**src/rtl/multi_edge_det_pkg.sv**
```systemverilog
// rtl/multi_edge_det_pkg.sv - shared types and defaults for the multi-channel edge detector
package edge_det_pkg;

    typedef enum logic [1:0] {
        EDGE_OFF  = 2'b00,
        EDGE_RISE = 2'b01,
        EDGE_FALL = 2'b10,
        EDGE_BOTH = 2'b11
    } edge_mode_e;

    localparam int SYNC_STAGES_DEF = 2;

endpackage

```
**src/rtl/multi_edge_det_if.sv**
```systemverilog
// rtl/multi_edge_det_if.sv - channel-vector bus between the edge detector and its user
interface multi_edge_det_if #(
    parameter int NCH   = 4,
    parameter int CNT_W = 8
);
    logic [NCH-1:0]            sig_i;
    logic [NCH-1:0][1:0]       mode_i;
    logic [NCH-1:0]            clr_i;
    logic [NCH-1:0]            det_o;
    logic [NCH-1:0]            sticky_o;
    logic [NCH-1:0][CNT_W-1:0] cnt_o;
    logic                      any_o;

    modport master (
        output sig_i, mode_i, clr_i,
        input  det_o, sticky_o, cnt_o, any_o
    );

    modport slave (
        input  sig_i, mode_i, clr_i,
        output det_o, sticky_o, cnt_o, any_o
    );
endinterface

```
**src/rtl/multi_edge_det_chan.sv**
```systemverilog
// rtl/multi_edge_det_chan.sv - one edge-detect channel; glitch filter under EDGE_DET_GLITCH_FILTER_EN
module edge_det_chan
    import edge_det_pkg::*;
#(
    parameter int SYNC_STAGES = SYNC_STAGES_DEF,
    parameter int CNT_W       = 8,
    parameter int FILT_CYCLES = 3
) (
    input  logic             clk,
    input  logic             rst,
    input  logic             i_sig,
    input  edge_mode_e       i_mode,
    input  logic             i_clr,
    output logic             o_det,
    output logic             o_sticky,
    output logic [CNT_W-1:0] o_cnt
);
    localparam logic [CNT_W-1:0] CNT_MAX = '1;

    logic [SYNC_STAGES-1:0] r_sync;
    logic                   r_prev;
    logic                   r_det;
    logic                   r_sticky;
    logic [CNT_W-1:0]       r_cnt;
    logic                   w_s;
    logic                   w_f;
    logic                   w_rise;
    logic                   w_fall;
    logic                   w_det;

    assign w_s = r_sync[SYNC_STAGES-1];

    // Shift the asynchronous line through the synchroniser chain
    always_ff @(posedge clk or negedge rst) begin
        if (!rst) r_sync <= '0;
        else      r_sync <= {r_sync[SYNC_STAGES-2:0], i_sig};
    end

`ifdef EDGE_DET_GLITCH_FILTER_EN
    localparam int FCW = (FILT_CYCLES < 2) ? 1 : $clog2(FILT_CYCLES + 1);

    logic           r_filt;
    logic [FCW-1:0] r_fcnt;

    // Accept a new level only once it has differed from the held level for FILT_CYCLES clocks
    always_ff @(posedge clk or negedge rst) begin
        if (!rst) begin
            r_filt <= 1'b0;
            r_fcnt <= '0;
        end else if (w_s == r_filt) begin
            r_fcnt <= '0;
        end else if (r_fcnt == FCW'(FILT_CYCLES - 1)) begin
            r_filt <= w_s;
            r_fcnt <= '0;
        end else begin
            r_fcnt <= r_fcnt + 1'b1;
        end
    end

    assign w_f = r_filt;
`else
    logic w_unused_filt;
    assign w_unused_filt = (FILT_CYCLES > 0);
    assign w_f           = w_s;
`endif

    assign w_rise = w_f & ~r_prev;
    assign w_fall = ~w_f & r_prev;
    assign w_det  = ((i_mode == EDGE_RISE || i_mode == EDGE_BOTH) & w_rise) |
                    ((i_mode == EDGE_FALL || i_mode == EDGE_BOTH) & w_fall);

    // Detect pulse, sticky flag and saturating count all update on the same edge; detect beats clear
    always_ff @(posedge clk or negedge rst) begin
        if (!rst) begin
            r_prev   <= 1'b0;
            r_det    <= 1'b0;
            r_sticky <= 1'b0;
            r_cnt    <= '0;
        end else begin
            r_prev   <= w_f;
            r_det    <= w_det;
            r_sticky <= w_det | (r_sticky & ~i_clr);
            if (i_clr)
                r_cnt <= w_det ? CNT_W'(1) : '0;
            else if (w_det && r_cnt != CNT_MAX)
                r_cnt <= r_cnt + 1'b1;
        end
    end

    assign o_det    = r_det;
    assign o_sticky = r_sticky;
    assign o_cnt    = r_cnt;
endmodule

```
**src/rtl/multi_edge_det.sv**
```systemverilog
// rtl/multi_edge_det.sv - multi-channel edge detector top; optional filter macro EDGE_DET_GLITCH_FILTER_EN
module multi_edge_det
    import edge_det_pkg::*;
#(
    parameter int NCH         = 4,
    parameter int SYNC_STAGES = SYNC_STAGES_DEF,
    parameter int CNT_W       = 8,
    parameter int FILT_CYCLES = 3
) (
    input  logic            clk,
    input  logic            rst,
    multi_edge_det_if.slave bus
);
    logic [NCH-1:0] w_det;

    // One independent channel per input line
    for (genvar g = 0; g < NCH; g++) begin : g_chan
        edge_det_chan #(
            .SYNC_STAGES (SYNC_STAGES),
            .CNT_W       (CNT_W),
            .FILT_CYCLES (FILT_CYCLES)
        ) u_chan (
            .clk      (clk),
            .rst      (rst),
            .i_sig    (bus.sig_i[g]),
            .i_mode   (edge_mode_e'(bus.mode_i[g])),
            .i_clr    (bus.clr_i[g]),
            .o_det    (w_det[g]),
            .o_sticky (bus.sticky_o[g]),
            .o_cnt    (bus.cnt_o[g])
        );
    end

    assign bus.det_o = w_det;
    assign bus.any_o = |w_det;
endmodule
```
**src/flat_wrapper.sv**
```systemverilog
// flat-port wrapper written by rule: the top's interface ports become plain ports
module multi_edge_det_flat import edge_det_pkg::*;
#(
    parameter int NCH         = 4,
    parameter int SYNC_STAGES = SYNC_STAGES_DEF,
    parameter int CNT_W       = 8,
    parameter int FILT_CYCLES = 3
)
  (clk, rst, bus_sig_i, bus_mode_i, bus_clr_i, bus_det_o, bus_sticky_o, bus_cnt_o, bus_any_o);
  multi_edge_det_if #(.NCH(NCH), .CNT_W(CNT_W)) bus_i ();
  input  logic clk;
  input  logic rst;
  input wire logic [$bits(bus_i.sig_i)-1:0] bus_sig_i;
  input wire logic [$bits(bus_i.mode_i)-1:0] bus_mode_i;
  input wire logic [$bits(bus_i.clr_i)-1:0] bus_clr_i;
  output wire logic [$bits(bus_i.det_o)-1:0] bus_det_o;
  output wire logic [$bits(bus_i.sticky_o)-1:0] bus_sticky_o;
  output wire logic [$bits(bus_i.cnt_o)-1:0] bus_cnt_o;
  output wire logic [$bits(bus_i.any_o)-1:0] bus_any_o;
  assign bus_i.sig_i = bus_sig_i;
  assign bus_i.mode_i = bus_mode_i;
  assign bus_i.clr_i = bus_clr_i;
  assign bus_det_o = bus_i.det_o;
  assign bus_sticky_o = bus_i.sticky_o;
  assign bus_cnt_o = bus_i.cnt_o;
  assign bus_any_o = bus_i.any_o;
  multi_edge_det #(.NCH(NCH), .SYNC_STAGES(SYNC_STAGES), .CNT_W(CNT_W), .FILT_CYCLES(FILT_CYCLES)) u_core (.clk(clk), .rst(rst), .bus(bus_i));
endmodule
```
**config.mk**
```make
export PLATFORM = ihp-sg13g2
export DESIGN_NAME = multi_edge_det_flat
export DESIGN_NICKNAME = d
export VERILOG_FILES = /design/src/rtl/multi_edge_det_pkg.sv /design/src/rtl/multi_edge_det_if.sv /design/src/rtl/multi_edge_det_chan.sv /design/src/rtl/multi_edge_det.sv /design/src/flat_wrapper.sv
export SDC_FILE = /design/constraint.sdc
export NUM_CORES = 1
export LEC_CHECK = 0
export BUFFER_PORTS_ARGS = -buffer_cell sg13g2_buf_1
export CAP_MARGIN = 20
export CORE_UTILIZATION = 55
export CTS_BUF_LIST = sg13g2_buf_2
export CTS_CLUSTER_SIZE = 7
export DETAILED_ROUTE_END_ITERATION = 16
export PLACE_DENSITY = 0.83
export RECOVER_POWER = 50
export SLEW_MARGIN = 20
export SYNTH_ARGS = -nofsm -noshare
export SYNTH_HDL_FRONTEND = slang
export SYNTH_HIERARCHICAL = 1
export SYNTH_SLANG_ARGS = --single-unit
```
**constraint.sdc**
```tcl
create_clock -name clk -period 2.36 [get_ports clk]
set_input_delay 0.472 -clock clk [delete_from_list [all_inputs] [get_ports clk]]
set_output_delay 0.472 -clock clk [all_outputs]
set_load 0.02 [all_outputs]
```
; ---- Yosys cells after proc, flatten, opt, wreduce, memory -nomap -nowiden
; Index checks and enable logic that the tools add are counted.
[op_classes]
add_sub_neg = 4
n_reduce_logical = 17
eq_ne = 16
bitwise = 40
n_mux = 12
[ops]
columns = operator, count
row1 = 8-bit two-way mux, 8
row2 = 8-bit by 1-bit adder with 8-bit output (second input constant), 4
row3 = 8-bit inequality test (second input constant), 4
row4 = 1-bit bitwise AND, 20
row5 = 2-bit equality test (second input constant), 8
row6 = 1-bit inverter, 12
row7 = 2-bit by 1-bit equality test with 1-bit output (second input constant), 4
row8 = 1-bit logical OR, 8
row9 = 1-bit OR, 8
row10 = 2-bit nonzero test, 4
row11 = 1-bit logical AND, 4
row12 = 1-bit two-way mux, 4
row13 = 4-bit OR reduction, 1
[word_totals]
inputBits = 18
out_inout_bits = 41
register_bits = 52

; ---- Longest topological paths before layout
; Gate-level depths: netlist of the first run.
[depth]
word_depth = 7
depth_mapped = 6
mapped_depth_nobuf = 5

; ---- By module
; Netlist of the first run, hierarchy kept.
[by_module_without_submodules]
columns = module, cells_per_inst, seq_area_each_um2, instances, area_each_um2
row1 = edge_det_chan, 56, 636.9, 4, 1046.9
row2 = multi_edge_det, 1, 0.0, 1, 14.5

; ---- Worst setup path after synthesis of the first run
; Ideal clock, no wire load.
[synth_timing]
path_type = input to register
from = in bus_mode_i[1]
to = reg u_core.g_chan[0].u_chan.r_cnt[2]
setup_slack_ns = 1.202
t_required_ns = 2.222
arrival_time_ns = 1.020
cell_stages = 6
n_path_buf = 1
path_cell_list = nand3b_1 and2_1 buf_2 inv_2 nand3_1 a221oi_1
[synth_between]
elab_chain_cells = 6
[synth_lines]
columns = item, line_no
row1 = start: declaration, flat_wrapper.sv:14  ; input wire logic [$bits(bus_i.mode_i)-1:0] bus_mode_i;
row2 = "2-bit by 1-bit equality test with 1-bit output, or another cell as far along", multi_edge_det_chan.sv:69  ; assign w_det = ((i_mode == EDGE_RISE || i_mode == EDGE_BOTH) & w_rise) |
row3 = 1-bit logical OR (on tied branches), "multi_edge_det_chan.sv:69, multi_edge_det_chan.sv:70"
row4 = 1-bit bitwise AND (on tied branches), "multi_edge_det_chan.sv:69, multi_edge_det_chan.sv:70"
row5 = 1-bit OR (*), multi_edge_det_chan.sv:69
row6 = net u_core.g_chan[0].u_chan.w_det, multi_edge_det_chan.sv:29  ; logic w_det;
row7 = 1-bit logical AND (*), multi_edge_det_chan.sv:85  ; else if (w_det && r_cnt != CNT_MAX)
row8 = 2-bit nonzero test (no source line) (*), -
row9 = end signal: assignment, multi_edge_det_chan.sv:84  ; r_cnt <= w_det ? CNT_W'(1) : '0;
row10 = end signal: assignment, multi_edge_det_chan.sv:86  ; r_cnt <= r_cnt + 1'b1;
row11 = end: declaration, multi_edge_det_chan.sv:24  ; logic [CNT_W-1:0] r_cnt;
; The timed path passes the listed nets; every way through them passes the cells marked *.
; A chain may end at the register's enable or synchronous reset.

; ---- Worst setup path after layout of the first run
[layout_timing]
from = reg u_core.g_chan[3].u_chan.r_det
to = out bus_any_o
[layout_between]
elab_chain_cells = 1
[layout_lines]
columns = item, line_no
row1 = start: declaration, multi_edge_det_chan.sv:22  ; logic r_det;
row2 = start signal: assignment, multi_edge_det_chan.sv:81  ; r_det <= w_det;
row3 = 4-bit OR reduction, multi_edge_det.sv:35  ; assign bus.any_o = |w_det;
row4 = end: declaration, flat_wrapper.sv:19  ; output wire logic [$bits(bus_i.any_o)-1:0] bus_any_o;
; No other way between the ends.

==> results of run 1 <==
-- per-layer routing --
| layer | vias to the layer above | track usage [%] | part of all wire, % |
|---|---|---|---|
| Metal5 | - | 0 | 0 |
| Metal4 | 0 | 0 | 1.3 |
| Metal3 | 23 | 9.94 | 45 |
| Metal2 | 865 | 17.5 | 54 |
| Metal1 | 1018 | - | - |
-- cells by family after synthesis --
logic type / Yosys count / share of synthesized area, %
and+or+nand+nor: 101 / 24.2
buffers and inverters: 28 / 4.15
DFF: 52 / 60.6
AOI/OAI and AO/OA: 44 / 11.1
-- worst min-delay path by stage --
stage / startpoint / end / slack, ns / depth (start not counted)
3_3_place_gp: u_core/g_chan[3].u_chan/r_sync[0] / u_core/g_chan[3].u_chan/r_sync[1] / 0.18 / 0
2_1_floorplan: u_core/g_chan[0].u_chan/r_sync[0] / u_core/g_chan[0].u_chan/r_sync[1] / 0.18 / 0
3_5_place_dp: u_core/g_chan[1].u_chan/r_sync[0] / u_core/g_chan[1].u_chan/r_sync[1] / 0.18 / 0
4_1_cts: u_core/g_chan[0].u_chan/r_sync[0] / u_core/g_chan[0].u_chan/r_sync[1] / 0.21 / 0
6_report: u_core/g_chan[0].u_chan/r_sync[0] / u_core/g_chan[0].u_chan/r_sync[1] / 0.20 / 0
5_1_grt: u_core/g_chan[1].u_chan/r_sync[0] / u_core/g_chan[1].u_chan/r_sync[1] / 0.21 / 0
-- cells in the mapped netlist --
master    number
dfrbpq_1      52
a21oi_1       24
inv_1         20
nor3_1        20
nand3_1       12
nand4_1       12
nor2_1        12
a221oi_1       8
and3_1         8
and4_1         8
nand3b_1       8
nor2b_1        8
o21ai_1        8
a21oi_2        4
and2_1         4
buf_2          4
inv_2          4
nand2_1        4
nand2b_1       4
or4_1          1
-- layout make-up --
cell class	count	area [um^2]	area share (%)
inverter	24	131	2.72
timing repair buffer	74	537	11.2
clock inverter	4	21.8	0.454
sequential	52	2550	53.1
clock buffer	9	81.6	1.70
multi-input combinational	145	1480	30.9
-- stage by stage --
stage | instances | cell area [um^2] | hold WS, ns
5_1_grt | 308 | 4800 | 0.209
6_report | 308 | 4800 | 0.204
4_1_cts | 308 | 4810 | 0.205
2_1_floorplan | 225 | 4200 | 0.184
3_3_place_gp | 295 | 4710 | 0.184
3_5_place_dp | 295 | 4710 | 0.184
-- registers in the layout (all words and copies together), names as in the netlist --
signal,flops
u_core/g_chan.u_chan/o_cnt,32
u_core/g_chan.u_chan/o_det,4
u_core/g_chan.u_chan/o_sticky,4
u_core/g_chan.u_chan/r_prev,4
u_core/g_chan.u_chan/r_sync,8
-- cells in the final DEF, fill, tap and decap left out --
cell type,n
buf_1,74
dfrbpq_1,52
inv_1,28
a21oi_1,24
nor3_1,20
nand4_1,12
nand3_1,12
nor2_1,12
buf_2,9
nand3b_1,8
o21ai_1,8
and4_1,8
and3_1,8
a221oi_1,8
nor2b_1,8
and2_1,4
a21oi_2,4
nand2_1,4
nand2b_1,4
or4_1,1
-- worst register-to-register path, stage delays in order (launching register included) --
cell      delay, ns
dfrbpq_1       0.25
nand4_1        0.25
a21oi_2        0.21
nand3_1        0.12
a221oi_1       0.16
-- power breakdown --
group	internal (W)	switching, W	total, W
registers	0.00122	0.0000219	0.00124
logic	0.0000364	0.0000628	0.0000993
clock network	0.0000808	0.000174	0.000255
total	0.00133	0.000259	0.00159
==> results.yml, run 1 <==
outcome:
  status: "completed"
cts:
  cts_tree: "built"
  cts_sinks: 52
  path_clk_slew_ns: 0.07
  cts_resized: 0
  clock_latency_ns: 0.26
  cts_hold_buf: 0
  numCtsBuffers: 9
  cts_setup_buffers: 0
  cts.path.max_buffers: 2
  htreeDepth: 3
  cts_root_buf: "buf_2"
setup_path:
  slowest_delay_ns: 0.20
  criticalPathCategory: "reg -> out"
  crit_arrival_ns: 0.78
  crit_required_ns: 1.89
  worstPathMaxFanout: 2
  crit_end: "bus_any_o"
  reg2reg_depth: 4
  r2r_slack_ns: 1.23
  start_kind: "flop"
  slowest_stage: "dfrbpq_1"
  path_buf_inv: 1
  cp-startpoint: "u_core/g_chan[3].u_chan/o_det"
  cp.depth: 2
  crit_chain: "or4_1 > buf_1"
  crit_path_end_kind: "output port"
  r2r-end: "u_core/g_chan[0].u_chan/o_cnt[6]"
  cp_top_family: "flip-flops"
  r2r-start: "u_core/g_chan[0].u_chan/o_cnt[1]"
yosys:
  ys_types: 20
  netlist_area_mm2: 0.00420
  yosysTopAreaCellShare_pct: 60.6
  synth.avg_cell_area_um2: 18.7
  synth_nets: 243
  ys_ff_latch: 52
  yosys-top-cells-area: "dfrbpq_1, a21oi_1, nor3_1, nand4_1, a221oi_1"
  yosys_warnings: 8
  yosysTopAreaCell: "dfrbpq_1"
  synth_cells: 225
  seq_area_frac_synth_pct: 60.6
finish:
  final_nets: 324
  n_antenna_cell: 0
  layout-drive-gt1-share_pct: 4.22
  num-fill-cells: 370
  fin_util_pct: 66.4
  area_growth_pct: 14.2
timing:
  slew_violations: 0
  max_freq_mhz: 800
  finClkSkew_ns: 0.00662
  layout_min_cycle_time_ns: 1.25
  finalCritPeriodShare_pct: 53.0
  worst_slack_ns: 1.11
  drv_fanout: 0
  rsz0062_at_grt: "false"
  worst_pin_slew_ns: 0.232
  fin_setup_tns_ns: 0
  hold_viol: 0
  relSlewSlack_pct: 90.7
  finalSetupViolCount: 0
detailed_routing:
  drtPass1Iterations: 4
  drc: 0
  viasPerCell: 6.19
  vias: 1906
  postRouteAntennaNets: 0
  wl_metal2_um: 3820
  wl_metal3_um: 3200
  wl_per_cell_um: 23.1
  drt_iter0_drc: 89
  wl_metal4_um: 89
  drt_wl_total_um: 7110
floorplanning:
  die_y_um: 122
  core_area_mm2: 0.00722
  tapCellCount: 0
  io_pins: 59
  fp.dieArea_mm2: 0.0150
  start_util_pct: 58.2
  rows: 22
  dieWidth_um: 122
placement:
  gp_congestion: 0.495
  post-place-ws_ns: 1.04
  dpl.hpwl_um: 5480
  port_buffers: 58
pwr:
  peakVddDrop_uv: 1760
  totalPowerFinal_w: 0.00159
  power_leakage_nw: 167
  powerDensity_mw_per_mm2: 332
grt:
  antenna_found_initial: 0
  grt_max_degree: 9
  grt_overflow: 0
  grt_pass1_wl_um: 11500
  grt_usage_pct: 6.62
  grt_pass1_vias: 1894
min_path:
  worstHoldPathType: "reg -> reg"
run:
  cap_violations: 0
(Power assumes the default switching activity.)
==> run 2, diff against run 1 <==
- clock period: 2.36 -> 1.3 ns (I/O delays scaled with it)
==> results.yml, run 2 (same netlist as run 1, synthesis figures left out) <==
floorplanning:
  tapCellCount: 0
  io_pins: 59
  dieWidth_um: 122
  die_y_um: 122
  core_area_mm2: 0.00722
  fp.dieArea_mm2: 0.0150
  start_util_pct: 58.2
  rows: 22
setup_path:
  cp_top_family: "compound AO/OA/AOI/OAI gates"
  start_kind: "flop"
  crit_arrival_ns: 1.24
  worstPathMaxFanout: 7
  slowest_stage: "dfrbpq_1"
  criticalPathCategory: "reg -> reg"
  path_buf_inv: 1
  crit_chain: "nand4_1 > buf_4 > a21oi_2 > nand3_1 > a221oi_1"
  r2r-end: "u_core/g_chan[2].u_chan/o_cnt[6]"
  slowest_delay_ns: 0.27
  r2r-start: "u_core/g_chan[2].u_chan/o_cnt[0]"
  reg2reg_depth: 5
  crit_path_end_kind: "flop"
  crit_required_ns: 1.42
  r2r_slack_ns: 0.18
detailed_routing:
  wl_per_cell_um: 23.6
  wl_metal2_um: 4000
  wl_metal3_um: 3150
  wl_metal4_um: 205
  vias: 1960
  postRouteAntennaNets: 0
  drt_iter0_drc: 121
  drc: 0
  viasPerCell: 6.28
  drt_wl_total_um: 7360
  drtPass1Iterations: 4
finish:
  final_nets: 328
  fin_cells: 312
  layout_common_cells: "buf_1, dfrbpq_1, inv_1"
  largest_reg_flops: 32
  n_antenna_cell: 0
  layout-drive-gt1-share_pct: 4.49
  num-fill-cells: 379
  layout_commonest_cell: "buf_1"
  ff_latch_area_mm2: 0.00255
  area_growth_pct: 15.1
  multiInputGateArea_mm2: 0.00148
  fin_area_mm2: 0.00484
timing:
  finClkSkew_ns: 0.00629
  rsz0062_at_grt: "false"
  slew_violations: 0
  finalCritPeriodShare_pct: 86.0
  worst_slack_ns: 0.182
  relSlewSlack_pct: 91.4
  drv_fanout: 0
  layout_min_cycle_time_ns: 1.12
  hold_viol: 0
  fin_setup_tns_ns: 0
  worst_pin_slew_ns: 0.216
  max_freq_mhz: 894
  finalSetupViolCount: 0
grt:
  grt_pass1_vias: 1877
  antenna_found_initial: 0
  grt_usage_pct: 6.82
  grt_pass1_wl_um: 11800
  grt_overflow: 0
  grt_max_degree: 9
pwr:
  totalPowerFinal_w: 0.00290
  powerDensity_mw_per_mm2: 599
  peakVddDrop_uv: 3570
  power_leakage_nw: 165
placement:
  placed_cell_area_mm2: 0.00473
  gp_congestion: 0.503
  port_buffers: 58
  dpl.hpwl_um: 5710
  place_inst: 298
  post-place-ws_ns: 0.154
min_path:
  hp-start: "bus_sig_i[1]"
  worstHoldPathType: "in -> reg"
  min_to: "u_core/g_chan[1].u_chan/r_sync[0]"
  hold_path_depth: 1
cts:
  cts.path.max_buffers: 2
  cts_setup_buffers: 0
  cts_root_buf: "buf_2"
  numCtsBuffers: 9
  path_clk_slew_ns: 0.07
  htreeDepth: 3
  cts_tree: "built"
  cts_sinks: 52
  cts_resized: 0
  clock_latency_ns: 0.26
  cts_hold_buf: 0
run:
  cap_violations: 0
outcome:
  status: "completed"
run 2: per-layer routing:
| metal | up-vias | part of all wire (%) | track usage [%] |
|---|---|---|---|
| Metal5 | - | 0 | 0 |
| Metal3 | 56 | 43 | 9.89 |
| Metal2 | 878 | 54 | 18.5 |
| Metal1 | 1026 | - | - |
| Metal4 | 0 | 2.8 | 0 |
run 2: worst max path at each step:
stage	from	slack, ns	cells past startpoint	end
4_1_cts	u_core/g_chan[2].u_chan/o_cnt[1]	0.13	4	u_core/g_chan[2].u_chan/o_cnt[6]
3_5_place_dp	u_core/g_chan[2].u_chan/o_cnt[1]	0.15	4	u_core/g_chan[2].u_chan/o_cnt[6]
2_1_floorplan	u_core/g_chan[0].u_chan/o_cnt[1]	0.30	4	u_core/g_chan[0].u_chan/o_cnt[6]
6_report	u_core/g_chan[2].u_chan/o_cnt[0]	0.18	5	u_core/g_chan[2].u_chan/o_cnt[6]
5_1_grt	u_core/g_chan[2].u_chan/o_cnt[0]	0.09	5	u_core/g_chan[2].u_chan/o_cnt[6]
3_3_place_gp	bus_mode_i[3]	0.24	6	u_core/g_chan[1].u_chan/o_cnt[2]
run 2: power breakdown:
part,internal [W],switching [W]
logic,0.0000675,0.000116
registers,0.00220,0.0000391
clock network,0.000147,0.000322
total,0.00242,0.000478
run 2: final cells by class:
| cell class | count | share of cell area [%] |
|---|---|---|
| flip-flops and latches | 52 | 52.7 |
| clock inverters | 4 | 0.450 |
| inverters | 24 | 2.70 |
| multi-input cells | 145 | 30.6 |
| clock buffers | 9 | 1.69 |
| repair buffers | 78 | 11.9 |
run 2: per-stage QoR:
step / hold slack, ns / util (%)
after detailed placement: 0.186 / 65.4
after floorplan: 0.184 / -
after global routing: 0.0320 / 66.9
after global placement: 0.186 / 65.4
final: 0.0742 / 66.9
after CTS: 0.0573 / 66.9
run 2: worst register-to-register path: cells and delay by family (launching register included):
family / cells / stage delay, ns
simple gates: 2 / 0.27
flops: 1 / 0.27
compound gates: 2 / 0.33
buf+inv: 1 / 0.11
==> run 3, diff against run 2 <==
- CAP_MARGIN: 20 -> not set
- HOLD_SLACK_MARGIN: not set -> 0.08
- clock period: 1.3 -> 1.4 ns (I/O delays scaled with it)
==> results.yml, run 3 (same netlist as run 1, synthesis figures left out) <==
floorplanning:
  fp.dieArea_mm2: 0.0150
  start_util_pct: 58.2
  tapCellCount: 0
  core_area_mm2: 0.00722
  io_pins: 59
  die_y_um: 122
  dieWidth_um: 122
  rows: 22
run:
  cap_violations: 0
detailed_routing:
  viasPerCell: 6.34
  wl_metal3_um: 3170
  drt_wl_total_um: 7270
  wl_metal4_um: 153
  drtPass1Iterations: 4
  wl_per_cell_um: 23.3
  drt_iter0_drc: 122
  wl_metal2_um: 3940
  vias: 1978
  postRouteAntennaNets: 0
  drc: 0
placement:
  port_buffers: 58
  dpl.hpwl_um: 5600
  gp_congestion: 0.508
cts:
  cts_tree: "built"
  path_clk_slew_ns: 0.08
  cts_root_buf: "buf_2"
  cts_sinks: 52
  cts.path.max_buffers: 2
  clock_latency_ns: 0.26
  cts_setup_buffers: 0
  htreeDepth: 3
  numCtsBuffers: 9
setup_path:
  cp_top_family: "simple AND/OR/NAND/NOR gates"
  worstPathMaxFanout: 7
  slowest_delay_ns: 0.26
  criticalPathCategory: "reg -> reg"
  start_kind: "flop"
  crit_path_end_kind: "flop"
  slowest_stage: "dfrbpq_1"
  crit_arrival_ns: 1.24
  r2r_slack_ns: 0.29
  crit_required_ns: 1.53
  path_buf_inv: 0
  crit_chain: "nand4_1 > a21oi_2 > nand3_1 > a221oi_1"
grt:
  grt_max_degree: 9
  grt_overflow: 0
  grt_pass1_wl_um: 12000
  grt_pass1_vias: 1944
  antenna_found_initial: 0
  grt_usage_pct: 6.84
timing:
  rsz0062_at_grt: "false"
  layout_min_cycle_time_ns: 1.11
  finalCritPeriodShare_pct: 79.2
  finClkSkew_ns: 0.00781
  fin_setup_tns_ns: 0
  hold_viol: 0
  drv_fanout: 0
  max_freq_mhz: 902
  finalSetupViolCount: 0
  relSlewSlack_pct: 91.2
  slew_violations: 0
  worst_pin_slew_ns: 0.221
pwr:
  totalPowerFinal_w: 0.00269
  peakVddDrop_uv: 3700
  power_leakage_nw: 167
  powerDensity_mw_per_mm2: 553
finish:
  layout_commonest_cell: "buf_1"
  n_antenna_cell: 0
  area_growth_pct: 15.8
  final_nets: 328
  largest_reg_flops: 32
  layout-drive-gt1-share_pct: 4.17
  layout_common_cells: "buf_1, dfrbpq_1, inv_1"
outcome:
  status: "completed"
min_path:
  worstHoldPathType: "in -> reg"
## run 3: cell count changes in the layout (fill, tap and decap cells not counted)
cell	delta
dlygate4sd3_1	+4
buf_1	-3
buf_4	-1
## run 3: per-stage QoR
| step | util (%) | cell area (um^2) | cells | setup WS [ns] | hold slack (ns) |
|---|---|---|---|---|---|
| after floorplan | - | 4200 | 225 | 0.399 | 0.184 |
| after global placement | 65.6 | 4740 | 295 | 0.331 | 0.185 |
| after detailed placement | 65.6 | 4740 | 295 | 0.302 | 0.188 |
| after CTS | 67.1 | 4850 | 308 | 0.299 | 0.0828 |
| after global routing | 67.3 | 4860 | 312 | 0.144 | 0.142 |
| final | 67.3 | 4860 | 312 | 0.291 | 0.172 |
## run 3: final cells by class
| type | count | area (um^2) |
|---|---|---|
| flip-flops and latches | 52 | 2550 |
| fillers | 361 | 2360 |
| multi-input cells | 145 | 1480 |
| repair buffers | 78 | 602 |
| inverters | 24 | 131 |
| clock buffers | 9 | 81.6 |
| clock inverters | 4 | 21.8 |
## run 3: final timing paths
kind,startpoint,to,depth (start not counted)
setup / recovery,u_core/g_chan[2].u_chan/o_cnt[1],u_core/g_chan[2].u_chan/o_cnt[6],4
hold / removal,bus_clr_i[3],u_core/g_chan[3].u_chan/o_cnt[7],2
setup reg to reg,u_core/g_chan[2].u_chan/o_cnt[1],u_core/g_chan[2].u_chan/o_cnt[6],4
hold reg to reg,u_core/g_chan[0].u_chan/r_sync[0],u_core/g_chan[0].u_chan/r_sync[1],0
max in group asynchronous,rst,u_core/g_chan[2].u_chan/o_det,3
min in group asynchronous,rst,u_core/g_chan[1].u_chan/o_cnt[4],1
## run 3: routing by layer
metal | GRT usage (%) | part of all wire (%) | up-vias
Metal2 | 17.7 | 54 | 912
Metal3 | 10.5 | 44 | 41
Metal4 | 0 | 2.1 | 0
Metal1 | - | - | 1025
Metal5 | 0 | 0 | -
## run 3: power breakdown
group / internal (W) / total, W / switching [W]
registers: 0.00205 / 0.00209 / 0.0000382
clock network: 0.000136 / 0.000431 / 0.000295
logic: 0.0000674 / 0.000175 / 0.000108
total: 0.00225 / 0.00269 / 0.000441
## run 3: repair_timing
action,in CTS,in global routing
hold buffers,0,4
resized for setup,0,0
endpoints found under the hold margin,0,4
